### src/rtl/fp_addsub_pipe.sv
// Parametrised IEEE-754 add/subtract, three register stages (align, add, normalise/round/pack)
// with a valid/ready handshake where the whole pipe stalls together on backpressure.
module fp_addsub_pipe #(
  parameter int unsigned EXP_W = 8,
  parameter int unsigned MAN_W = 23
) (
  input  logic                   clk,
  input  logic                   rst_n,
  input  logic                   in_valid,
  output logic                   in_ready,
  input  logic                   sub,
  input  logic                   rnd,
  input  logic [EXP_W+MAN_W:0]   a,
  input  logic [EXP_W+MAN_W:0]   b,
  output logic                   out_valid,
  input  logic                   out_ready,
  output logic [EXP_W+MAN_W:0]   y,
  output logic                   overflow,
  output logic                   invalid,
  output logic                   zero
);

  localparam int unsigned W   = 1 + EXP_W + MAN_W;
  localparam int unsigned MW  = MAN_W + 4;  // hidden + fraction + guard/round/sticky
  localparam int unsigned LZW = $clog2(MW + 1);
  localparam int unsigned EW1 = EXP_W + 1;
  localparam int unsigned FW2 = MAN_W + 2;

  localparam logic [EXP_W-1:0] ALL1 = {EXP_W{1'b1}};
  localparam logic [W-1:0]     QNAN = {1'b0, {EXP_W{1'b1}}, 1'b1, {(MAN_W-1){1'b0}}};

  function automatic logic [LZW-1:0] lzc_f(input logic [MW-1:0] v);
    lzc_f = LZW'(MW);
    for (int unsigned i = 0; i < MW; i++) begin
      if (v[i]) lzc_f = LZW'(MW - 1 - i);
    end
  endfunction

  logic advance;
  assign advance  = !out_valid || out_ready;
  assign in_ready = advance;

  // ---------------------------------------------------------------- S1: unpack / align
  logic             sa, sb, ha, hb, swap;
  logic             nan_a, nan_b, inf_a, inf_b;
  logic [EXP_W-1:0] ea, eb, e_big, e_diff;
  logic [MW-1:0]    ma, mb, m_big, m_small, m_al;
  logic [2*MW-1:0]  sh_wide;
  logic             spec_d, sinv_d, sovf_d;
  logic [W-1:0]     sy_d;

  always_comb begin
    sa      = a[W-1];
    sb      = b[W-1] ^ sub;
    ha      = |a[W-2:MAN_W];
    hb      = |b[W-2:MAN_W];
    ea      = ha ? a[W-2:MAN_W] : EXP_W'(1);
    eb      = hb ? b[W-2:MAN_W] : EXP_W'(1);
    ma      = {ha, a[MAN_W-1:0], 3'b000};
    mb      = {hb, b[MAN_W-1:0], 3'b000};
    swap    = eb > ea;
    e_big   = swap ? eb : ea;
    e_diff  = swap ? (eb - ea) : (ea - eb);
    m_big   = swap ? mb : ma;
    m_small = swap ? ma : mb;
    sh_wide = '0;
    if (32'(e_diff) >= MW) begin
      m_al = {{(MW-1){1'b0}}, |m_small};
    end else begin
      // Lower half collects everything shifted past the sticky position.
      sh_wide = {m_small, {MW{1'b0}}} >> e_diff;
      m_al    = {sh_wide[2*MW-1:MW+1], sh_wide[MW] | (|sh_wide[MW-1:0])};
    end

    nan_a  = (&a[W-2:MAN_W]) && (|a[MAN_W-1:0]);
    nan_b  = (&b[W-2:MAN_W]) && (|b[MAN_W-1:0]);
    inf_a  = (&a[W-2:MAN_W]) && !(|a[MAN_W-1:0]);
    inf_b  = (&b[W-2:MAN_W]) && !(|b[MAN_W-1:0]);
    spec_d = nan_a || nan_b || inf_a || inf_b;
    sinv_d = nan_a || nan_b || (inf_a && inf_b && (sa != sb));
    sovf_d = spec_d && !sinv_d;
    sy_d   = sinv_d ? QNAN : {(inf_a ? sa : sb), ALL1, {MAN_W{1'b0}}};
  end

  logic             s1_valid_q, s1_sign_big_q, s1_sign_small_q, s1_rnd_q;
  logic             s1_spec_q, s1_inv_q, s1_ovf_q;
  logic [EXP_W-1:0] s1_exp_q;
  logic [MW-1:0]    s1_m_big_q, s1_m_small_q;
  logic [W-1:0]     s1_sy_q;

  // ---------------------------------------------------------------- S2: add / subtract
  logic [MW:0]    diff, mag_d;
  logic           sign2_d;
  logic [LZW-1:0] lzc_d;

  always_comb begin
    diff    = {1'b0, s1_m_big_q} - {1'b0, s1_m_small_q};
    mag_d   = diff;
    sign2_d = s1_sign_big_q;
    if (s1_sign_big_q == s1_sign_small_q) begin
      mag_d = {1'b0, s1_m_big_q} + {1'b0, s1_m_small_q};
    end else if (diff[MW]) begin
      mag_d   = -diff;
      sign2_d = s1_sign_small_q;
    end
    lzc_d = lzc_f(mag_d[MW-1:0]);
  end

  logic             s2_valid_q, s2_sign_q, s2_rnd_q;
  logic             s2_spec_q, s2_inv_q, s2_ovf_q;
  logic [EXP_W-1:0] s2_exp_q;
  logic [MW:0]      s2_mag_q;
  logic [LZW-1:0]   s2_lzc_q;
  logic [W-1:0]     s2_sy_q;

  // ---------------------------------------------------------------- S3: normalise / round / pack
  logic [MW-1:0]  m_n;
  logic [EW1-1:0] e_n, e_r;
  logic [31:0]    lz32, em1, sh;
  logic [FW2-1:0] rounded;
  logic           inc, hid;
  logic [W-1:0]   y_d;
  logic           ovf_d, inv_d, zero_d;

  always_comb begin
    lz32 = 32'(s2_lzc_q);
    em1  = 32'(s2_exp_q) - 32'd1;
    sh   = '0;
    if (s2_mag_q[MW]) begin
      m_n = {s2_mag_q[MW:2], s2_mag_q[1] | s2_mag_q[0]};
      e_n = {1'b0, s2_exp_q} + EW1'(1);
    end else begin
      // Never normalise below exponent 1; what remains unnormalised is a denormal.
      sh  = (lz32 < em1) ? lz32 : em1;
      m_n = s2_mag_q[MW-1:0] << sh;
      e_n = {1'b0, s2_exp_q} - EW1'(sh);
    end
    inc     = s2_rnd_q && m_n[2] && (m_n[1] || m_n[0] || m_n[3]);
    rounded = {1'b0, m_n[MW-1:3]} + FW2'(inc);
    hid     = rounded[MAN_W+1] || rounded[MAN_W];
    e_r     = e_n + EW1'(rounded[MAN_W+1]);

    ovf_d = 1'b0;
    inv_d = 1'b0;
    if (s2_spec_q) begin
      y_d   = s2_sy_q;
      ovf_d = s2_ovf_q;
      inv_d = s2_inv_q;
    end else if (s2_mag_q == '0) begin
      y_d = '0;
    end else if (hid && (e_r >= {1'b0, ALL1})) begin
      y_d   = {s2_sign_q, ALL1, {MAN_W{1'b0}}};
      ovf_d = 1'b1;
    end else begin
      y_d = {s2_sign_q, (hid ? e_r[EXP_W-1:0] : {EXP_W{1'b0}}), rounded[MAN_W-1:0]};
    end
    zero_d = !s2_spec_q && !(|y_d[W-2:0]);
  end

  // ---------------------------------------------------------------- state
  always_ff @(posedge clk or negedge rst_n) begin
    if (!rst_n) begin
      s1_valid_q <= 1'b0;
      s2_valid_q <= 1'b0;
      out_valid  <= 1'b0;
      y          <= '0;
      overflow   <= 1'b0;
      invalid    <= 1'b0;
      zero       <= 1'b0;
    end else if (advance) begin
      s1_valid_q <= in_valid;
      s2_valid_q <= s1_valid_q;
      out_valid  <= s2_valid_q;
      if (s2_valid_q) begin
        y        <= y_d;
        overflow <= ovf_d;
        invalid  <= inv_d;
        zero     <= zero_d;
      end
    end
  end

  always_ff @(posedge clk) begin
    if (advance && in_valid) begin
      s1_sign_big_q   <= swap ? sb : sa;
      s1_sign_small_q <= swap ? sa : sb;
      s1_exp_q        <= e_big;
      s1_m_big_q      <= m_big;
      s1_m_small_q    <= m_al;
      s1_rnd_q        <= rnd;
      s1_spec_q       <= spec_d;
      s1_inv_q        <= sinv_d;
      s1_ovf_q        <= sovf_d;
      s1_sy_q         <= sy_d;
    end
    if (advance && s1_valid_q) begin
      s2_sign_q <= sign2_d;
      s2_exp_q  <= s1_exp_q;
      s2_mag_q  <= mag_d;
      s2_lzc_q  <= lzc_d;
      s2_rnd_q  <= s1_rnd_q;
      s2_spec_q <= s1_spec_q;
      s2_inv_q  <= s1_inv_q;
      s2_ovf_q  <= s1_ovf_q;
      s2_sy_q   <= s1_sy_q;
    end
  end

endmodule
### config.mk
export PLATFORM = asap7
export DESIGN_NAME = fp_addsub_pipe
export DESIGN_NICKNAME = d
export VERILOG_FILES = /design/src/rtl/fp_addsub_pipe.sv
export SDC_FILE = /design/constraint.sdc
export NUM_CORES = 1
export LEC_CHECK = 0
export BUFFER_PORTS_ARGS = -buffer_cell BUFx2_ASAP7_75t_R
export CAP_MARGIN = 20
export CORE_MARGIN = 1.5
export CORE_UTILIZATION = 60
export CORNER = BC
export DETAILED_ROUTE_END_ITERATION = 12
export PLACE_DENSITY = 0.78
export SLEW_MARGIN = 20
export SYNTH_ARGS = -nofsm -noshare
export SYNTH_HDL_FRONTEND = slang
export SYNTH_SLANG_ARGS = --single-unit
### constraint.sdc
# times in ps, capacitances in fF
create_clock -name clk -period 870 [get_ports clk]
set_input_delay 87 -clock clk [delete_from_list [all_inputs] [get_ports clk]]
set_output_delay 87 -clock clk [all_outputs]
set_load 1 [all_outputs]
==> flow_summary.yaml, run 1 <==
die:
  die_x_um: 23.86
  io_pins: 107
  rows: 76
  die_h_um: 23.86
  core_area_um2: 427.7
  dieArea_um2: 569.4
  initial_core_util_pct: 61.05
final_layout:
  num-nets-final: 2350
  area_delta_synth_final_pct: 3.501
  final_common_cell: "AO21x1"
  drive_gt1_share_pct: 38.70
  fillers: 2307
  layout_common_cells: "AO21x1 (214), INVx1 (197), AND2x2 (191)"
  n_antenna_cell: 0
  instances_no_fill: 2439
critical_path:
  rr_endpoint: "zero$_DFFE_PN0P_"
  critPathCaptureType: "register"
  worstPathRequired_ps: 921
  critPathMaxFanout: 25
  crit_family: "simple AND/OR/NAND/NOR gates"
  path_common_cell: "NAND2x1"
  critPathKind: "reg2reg"
  path_buf_inv: 3
  r2r_start: "s2_exp_q[1]$_DFFE_PP_"
  cpMaxStageDelayCell: "DFFHQNx1"
  reg2reg_slack_ps: 98
  worstRegToRegCells: 26
  critPathArrivalTime_ps: 824
  cp-start-kind: "register"
  cp.depth: 26
  cp_slowest_stage_delay_ps: 66
power_and_ir_drop:
  leakage_nw: 179.9
  finalPower_w: 0.002515
  p_per_area_mw_per_mm2: 9305
  worst_ir_drop_vdd_mv: 3.562
global_route:
  globalRoutem4Util_pct: 3.008
  gr-total-overflow: 0
  grt_use_m3_pct: 29.32
  grt_pass1_wl_um: 9994
  m2_usage_pct: 28.86
  grt_busiest_layer: "M3"
  grt_pass1_vias: 19086
  track_usage_pct: 13.56
  grt_max_degree: 83
timing:
  fin_crit_sh_pct: 88.78
  rsz0062_at_grt: "no"
  period_minus_slack_ps: 772.4
  finalSetupViolCount: 0
  fin_hold_ws_ps: 33.06
  max_freq_mhz: 1295
  setup_tns_ps: 0
  tightestPinTransition_ps: 171.0
  hold_viol: 0
  clock_skew_ps: 6.871
  drv_slew: 0
  slew_headroom_pct: 46.57
routing:
  wl_um: 6577
  via_count: 21608
  viasPerCell: 8.859
  drc: 0
  routed-wl-m3_um: 3373
  wl_m4_um: 750
  dr.pass1.iters: 4
  drt-initial-drc-count: 675
  ant_nets: 0
  routedWlPerCell_um: 2.697
  wl_m2_um: 2133
place:
  hpwl_um: 5300
  numPortBuffers: 106
  gp_congestion: 0.6886
  placed_cells: 2407
worst_hold_path:
  hold_path_depth: 2
  hp-class: "in2reg"
  hold_start: "rnd"
  hold_end: "s1_rnd_q$_DFFE_PP_"
synthesis:
  ys_seq_area_share_pct: 18.13
  syn_avg_cell_area_um2: 0.1153
  synth_top_area_share_pct: 12.62
  syn_inst: 2265
  synthTopCellsByArea: "DFFHQNx1 (13%), AO21x1 (7.2%), AND2x2 (6.4%), NAND2x1 (6.0%), XNOR2x2 (6.0%)"
  synth_area_um2: 261.1
  synth_cell_type_count: 52
  synthFlopType: "DFFHQNx1"
  async_flop_share_pct: 25.17
  yosysWarnings: 1
  yosysTopAreaCell: "DFFHQNx1"
  yosys_register_bits: 151
outcome:
  run_status: "finished clean"
job:
  maxCapViolCount: 0
clocking:
  clock_path_buffers: 2
  htree_levels: 4
  cts_tree: "done"
  cts_hold_buf: 0
  post_cts_resized: 0
  clk_pin_slew_worst_paths_ps: 14
  cts-root-buf: "BUFx4"
  cts_buffers: 17
  post-cts-setup-buffers: 0
  clock_latency_ps: 68
  clock_sinks: 151
==> layout make-up <==
class | instances | area (um2) | area share (%)
Clock buffer | 17 | 3.368 | 1.246
Clock inverter | 15 | 3.762 | 1.392
Inverter | 197 | 8.617 | 3.188
Multi-Input combinational cell | 1752 | 192.3 | 71.16
Sequential cell | 151 | 47.36 | 17.52
Tap cell | 152 | 4.432 | 1.640
Tie cell | 38 | 1.662 | 0.6150
Timing Repair Buffer | 117 | 8.748 | 3.237
==> cell families after synthesis <==
group | Yosys count | synth area share, %
other cells | 1 | 0.01675
fa+ha+maj | 51 | 2.730
xor+xnor | 134 | 8.230
compound gates | 761 | 34.05
buf+inv | 361 | 8.218
flops | 151 | 18.13
simple gates | 806 | 28.62
==> per-stage QoR <==
| stage | cell area [um2] | utilization, % | setup slack (ps) |
|---|---|---|---|
| 5_1_grt | 270.3 | 63.19 | 81.10 |
| 6_report | 270.3 | 63.19 | 97.58 |
| 2_1_floorplan | 262.8 | - | 183.2 |
| 3_3_place_gp | 263.2 | 61.53 | 120.4 |
| 3_5_place_dp | 263.2 | 61.53 | 112.5 |
| 4_1_cts | 270.3 | 63.19 | 103.2 |
==> sequential cells by signal (all words and copies together) (netlist names), 2 cells and up <==
signal        cells
s1_m_big_q       24
s1_m_small_q     27
y                32
s2_sy_q           2
s2_exp_q          8
s1_exp_q          8
s2_mag_q         28
s2_lzc_q          5
==> worst reg2reg max path, stage by stage (launching register included) <==
cell      delay [ps]
DFFHQNx1          66
AND4x2            43
XOR2x2            26
NAND2x1           15
NOR2x1            54
OR3x1             54
NAND2x1           38
XNOR2x2           29
NAND2x1           10
FAx1              20
INVx1             18
MAJx2             25
MAJx2             22
AO221x1           22
OA211x2           27
INVx1              9
FAx1              30
INVx1             14
AND3x1            28
AND3x1            26
NAND2x1            8
OR5x1             35
AO211x2           23
OR4x2             36
NAND2x2           40
AO21x1            23
AO32x1            18
==> synthesized netlist by cell type, types with 13 or more instances <==
library cell / instances
AND2x2: 191
AND3x1: 96
AND4x1: 26
AND5x1: 17
AO211x2: 18
AO21x1: 214
AO221x1: 30
AO22x1: 23
AO32x1: 38
AOI21x1: 79
AOI22x1: 14
BUFx2: 145
DFFASRHQNx1: 38
DFFHQNx1: 113
INVx1: 197
MAJx2: 45
NAND2x1: 180
NOR2x1: 68
NOR3x1: 18
OA211x2: 108
OA21x2: 114
OA31x2: 13
OAI21x1: 43
OR2x2: 57
OR3x1: 86
OR4x1: 25
OR5x1: 25
XNOR2x2: 97
XOR2x2: 37
==> report_power, final <==
part           switching, W  internal, W  leakage, nW
registers          0.000131     0.000397         21.5
logic              0.000878     0.000847          154
clock network      0.000136     0.000127         4.84
==> routing by layer <==
| layer | vias to the layer above | share of wire, % |
|---|---|---|
| M1 | 8089 | - |
| M2 | 11647 | 32 |
| M3 | 1643 | 51 |
| M4 | 227 | 11 |
| M5 | 2 | 4.8 |
| M6 | 0 | 0.030 |
| M7 | - | 0 |
==> worst max path at each step <==
stage | endpoint | slack, ps | from
after detailed placement | zero$_DFFE_PN0P_ | 112 | s2_exp_q[1]$_DFFE_PP_
after CTS | zero$_DFFE_PN0P_ | 103 | s2_exp_q[1]$_DFFE_PP_
after global routing | zero$_DFFE_PN0P_ | 81 | s2_exp_q[1]$_DFFE_PP_
after floorplan | zero$_DFFE_PN0P_ | 183 | s2_exp_q[1]$_DFFE_PP_
final | zero$_DFFE_PN0P_ | 98 | s2_exp_q[1]$_DFFE_PP_
after global placement | zero$_DFFE_PN0P_ | 120 | s2_exp_q[1]$_DFFE_PP_
(Power assumes the default switching activity.)
==> run 2: changes to the inputs <==
--- a/config.mk
+++ b/config.mk
@@ -7,7 +7,7 @@
 export LEC_CHECK = 0
 export BUFFER_PORTS_ARGS = -buffer_cell BUFx2_ASAP7_75t_R
 export CAP_MARGIN = 20
-export CORE_MARGIN = 1.5
+export CORE_MARGIN = 2
 export CORE_UTILIZATION = 60
 export CORNER = BC
 export DETAILED_ROUTE_END_ITERATION = 12
==> run 2 against run 1 <==
Worst setup slack worse by 3.0 ps. Critical endpoint unchanged. Register-to-register slack got worse by 3 ps. Clock skew is 0.60 ps lower.
==> flow_summary.yaml, run 2 (synthesized netlist as in run 1, its figures left out) <==
timing:
  setup_tns_ps: 0
  max_freq_mhz: 1290
  finalSetupViolCount: 0
  tightestPinTransition_ps: 174.8
  rsz0062_at_grt: "no"
  fin_hold_ws_ps: 35.19
  period_minus_slack_ps: 775.5
  drv_slew: 0
  clock_skew_ps: 6.275
  hold_viol: 0
  slew_headroom_pct: 45.39
  fin_crit_sh_pct: 89.13
worst_hold_path:
  hold_end: "s1_rnd_q$_DFFE_PP_"
  hp-class: "in2reg"
  hold_path_depth: 2
  hold_start: "rnd"
global_route:
  grt_pass1_vias: 19206
  gr-total-overflow: 0
  grt_max_degree: 80
  track_usage_pct: 12.62
  grt_pass1_wl_um: 10170
routing:
  wl_m2_um: 2120
  wl_m4_um: 791
  wl_um: 6744
  via_count: 21814
  ant_nets: 0
  drt-initial-drc-count: 744
  viasPerCell: 8.947
  drc: 0
  dr.pass1.iters: 4
  routedWlPerCell_um: 2.766
  routed-wl-m3_um: 3555
clocking:
  cts_tree: "done"
  clock_sinks: 151
  cts-root-buf: "BUFx4"
  clock_latency_ps: 67
  post_cts_resized: 0
  htree_levels: 4
  clock_path_buffers: 2
  cts_buffers: 17
  cts_hold_buf: 0
  clk_pin_slew_worst_paths_ps: 14
  post-cts-setup-buffers: 0
final_layout:
  multi_input_area_um2: 192.3
  num-nets-final: 2349
  drive_gt1_share_pct: 38.67
  final_common_cell: "AO21x1"
  top_regs: "y x32, s2_mag_q x28, s1_m_small_q x27"
  largest_register_ffs: 32
  seq_area_um2: 47.36
  layout_common_cells: "AO21x1 (214), INVx1 (197), AND2x2 (191)"
  fillers: 2350
  final_area_um2: 269.9
  area_delta_synth_final_pct: 3.345
  n_antenna_cell: 0
  largest-register: "y"
critical_path:
  critPathKind: "reg2reg"
  critPathArrivalTime_ps: 827
  rr_endpoint: "zero$_DFFE_PN0P_"
  worstRegToRegCells: 26
  critPathMaxFanout: 25
  r2r_start: "s2_exp_q[1]$_DFFE_PP_"
  reg2reg_slack_ps: 95
  critPathCaptureType: "register"
  cp-start-kind: "register"
  worstPathRequired_ps: 921
power_and_ir_drop:
  p_clk_share_pct: 11.2
  leakage_nw: 180.4
  p_int_w: 0.001403
  p_switching_w: 0.001128
  power_frac_comb_pct: 68.0
  p_per_area_mw_per_mm2: 9379
  worst_ir_drop_vdd_mv: 3.956
  sw_frac_of_total_pct: 44.56
  power_frac_seq_pct: 20.8
job:
  maxCapViolCount: 0
die:
  io_pins: 107
  rows: 76
  core_area_um2: 426.6
  die_x_um: 24.86
  initial_core_util_pct: 61.21
  dieArea_um2: 618.1
  die_h_um: 24.86
place:
  hpwl_um: 5443
  placed_area_um2: 263.1
  gp_congestion: 0.6758
  numPortBuffers: 106
outcome:
  run_status: "finished clean"
==> run 2: cell count changes in the layout (fill, tap and decap cells not counted) <==
cell          before  now
BUFx12             0    1
BUFx2            106  107
BUFx24             0    2
BUFx3             10    9
CKINVDCx10         1    0
CKINVDCx5p33       2    3
CKINVDCx6p67       2    1
CKINVDCx8          5    1
INVx4              2    0
INVx5              1    2
INVx6              1    3
==> run 2: layout make-up <==
cell class                 instances  area share [%]
multi-input combinational       1752           71.27
sequential                       151           17.55
timing repair buffer             116           3.209
inverter                         197           3.193
clock buffer                      21           1.686
tap                              152           1.642
clock inverter                    11          0.8374
tie                               38          0.6159
==> run 2: worst max-delay path by stage <==
stage,startpoint,endpoint,slack [ps],cells past startpoint
global placement,s2_exp_q[1]$_DFFE_PP_,zero$_DFFE_PN0P_,124,26
floorplan,s2_exp_q[1]$_DFFE_PP_,zero$_DFFE_PN0P_,183,31
CTS,s2_exp_q[1]$_DFFE_PP_,zero$_DFFE_PN0P_,109,26
detailed placement,s2_exp_q[1]$_DFFE_PP_,zero$_DFFE_PN0P_,113,26
global route,s2_exp_q[1]$_DFFE_PP_,zero$_DFFE_PN0P_,79,26
finish,s2_exp_q[1]$_DFFE_PP_,zero$_DFFE_PN0P_,95,26
==> run 2: worst max-delay path, cell delays in order, from the launching register on <==
cell and delay, ps:
DFFHQNx1 67, AND4x2 43, XOR2x2 26, NAND2x1 15, NOR2x1 52, OR3x1 53
NAND2x1 37, XNOR2x2 28, NAND2x1 9, FAx1 21, INVx1 18, MAJx2 25
MAJx2 24, AO221x1 23, OA211x2 27, INVx1 10, FAx1 31, INVx1 14
AND3x1 27, AND3x1 24, NAND2x1 7, OR5x1 34, AO211x2 22, OR4x2 35
NAND2x2 40, AO21x1 20, AO32x1 18
==> run 2: per-layer routing <==
metal / GRT usage [%] / vias to the layer above / part of all wire, %
M7: 0.03635 / - / 0.015
M6: 0.03940 / 2 / 0.059
M5: 3.187 / 4 / 4.0
M4: 3.241 / 235 / 12
M3: 28.61 / 1733 / 53
M2: 25.54 / 11753 / 31
M1: - / 8087 / -
==> run 2: metrics by stage <==
stage	std cells	util (%)	power [W]	setup slack, ps
6_report	2438	63.26	0.002531	94.53
5_1_grt	2438	63.26	0.002598	79.34
4_1_cts	2438	63.26	0.002513	109.4
3_5_place_dp	2406	61.66	0.002232	112.9
3_3_place_gp	2406	61.66	0.002215	124.2
2_1_floorplan	2302	-	0.002045	183.2
==> run 2: power groups by stage <==
| stage | sequential [W] | clock [W] | combinational [W] |
|---|---|---|---|
| global route | 0.000533 | 0.000293 | 0.00177 |
| floorplan | 0.000477 | 0 | 0.00157 |
| finish | 0.000527 | 0.000284 | 0.00172 |
| CTS | 0.000525 | 0.000285 | 0.00170 |
| global placement | 0.000532 | 0 | 0.00168 |
| detailed placement | 0.000534 | 0 | 0.00170 |
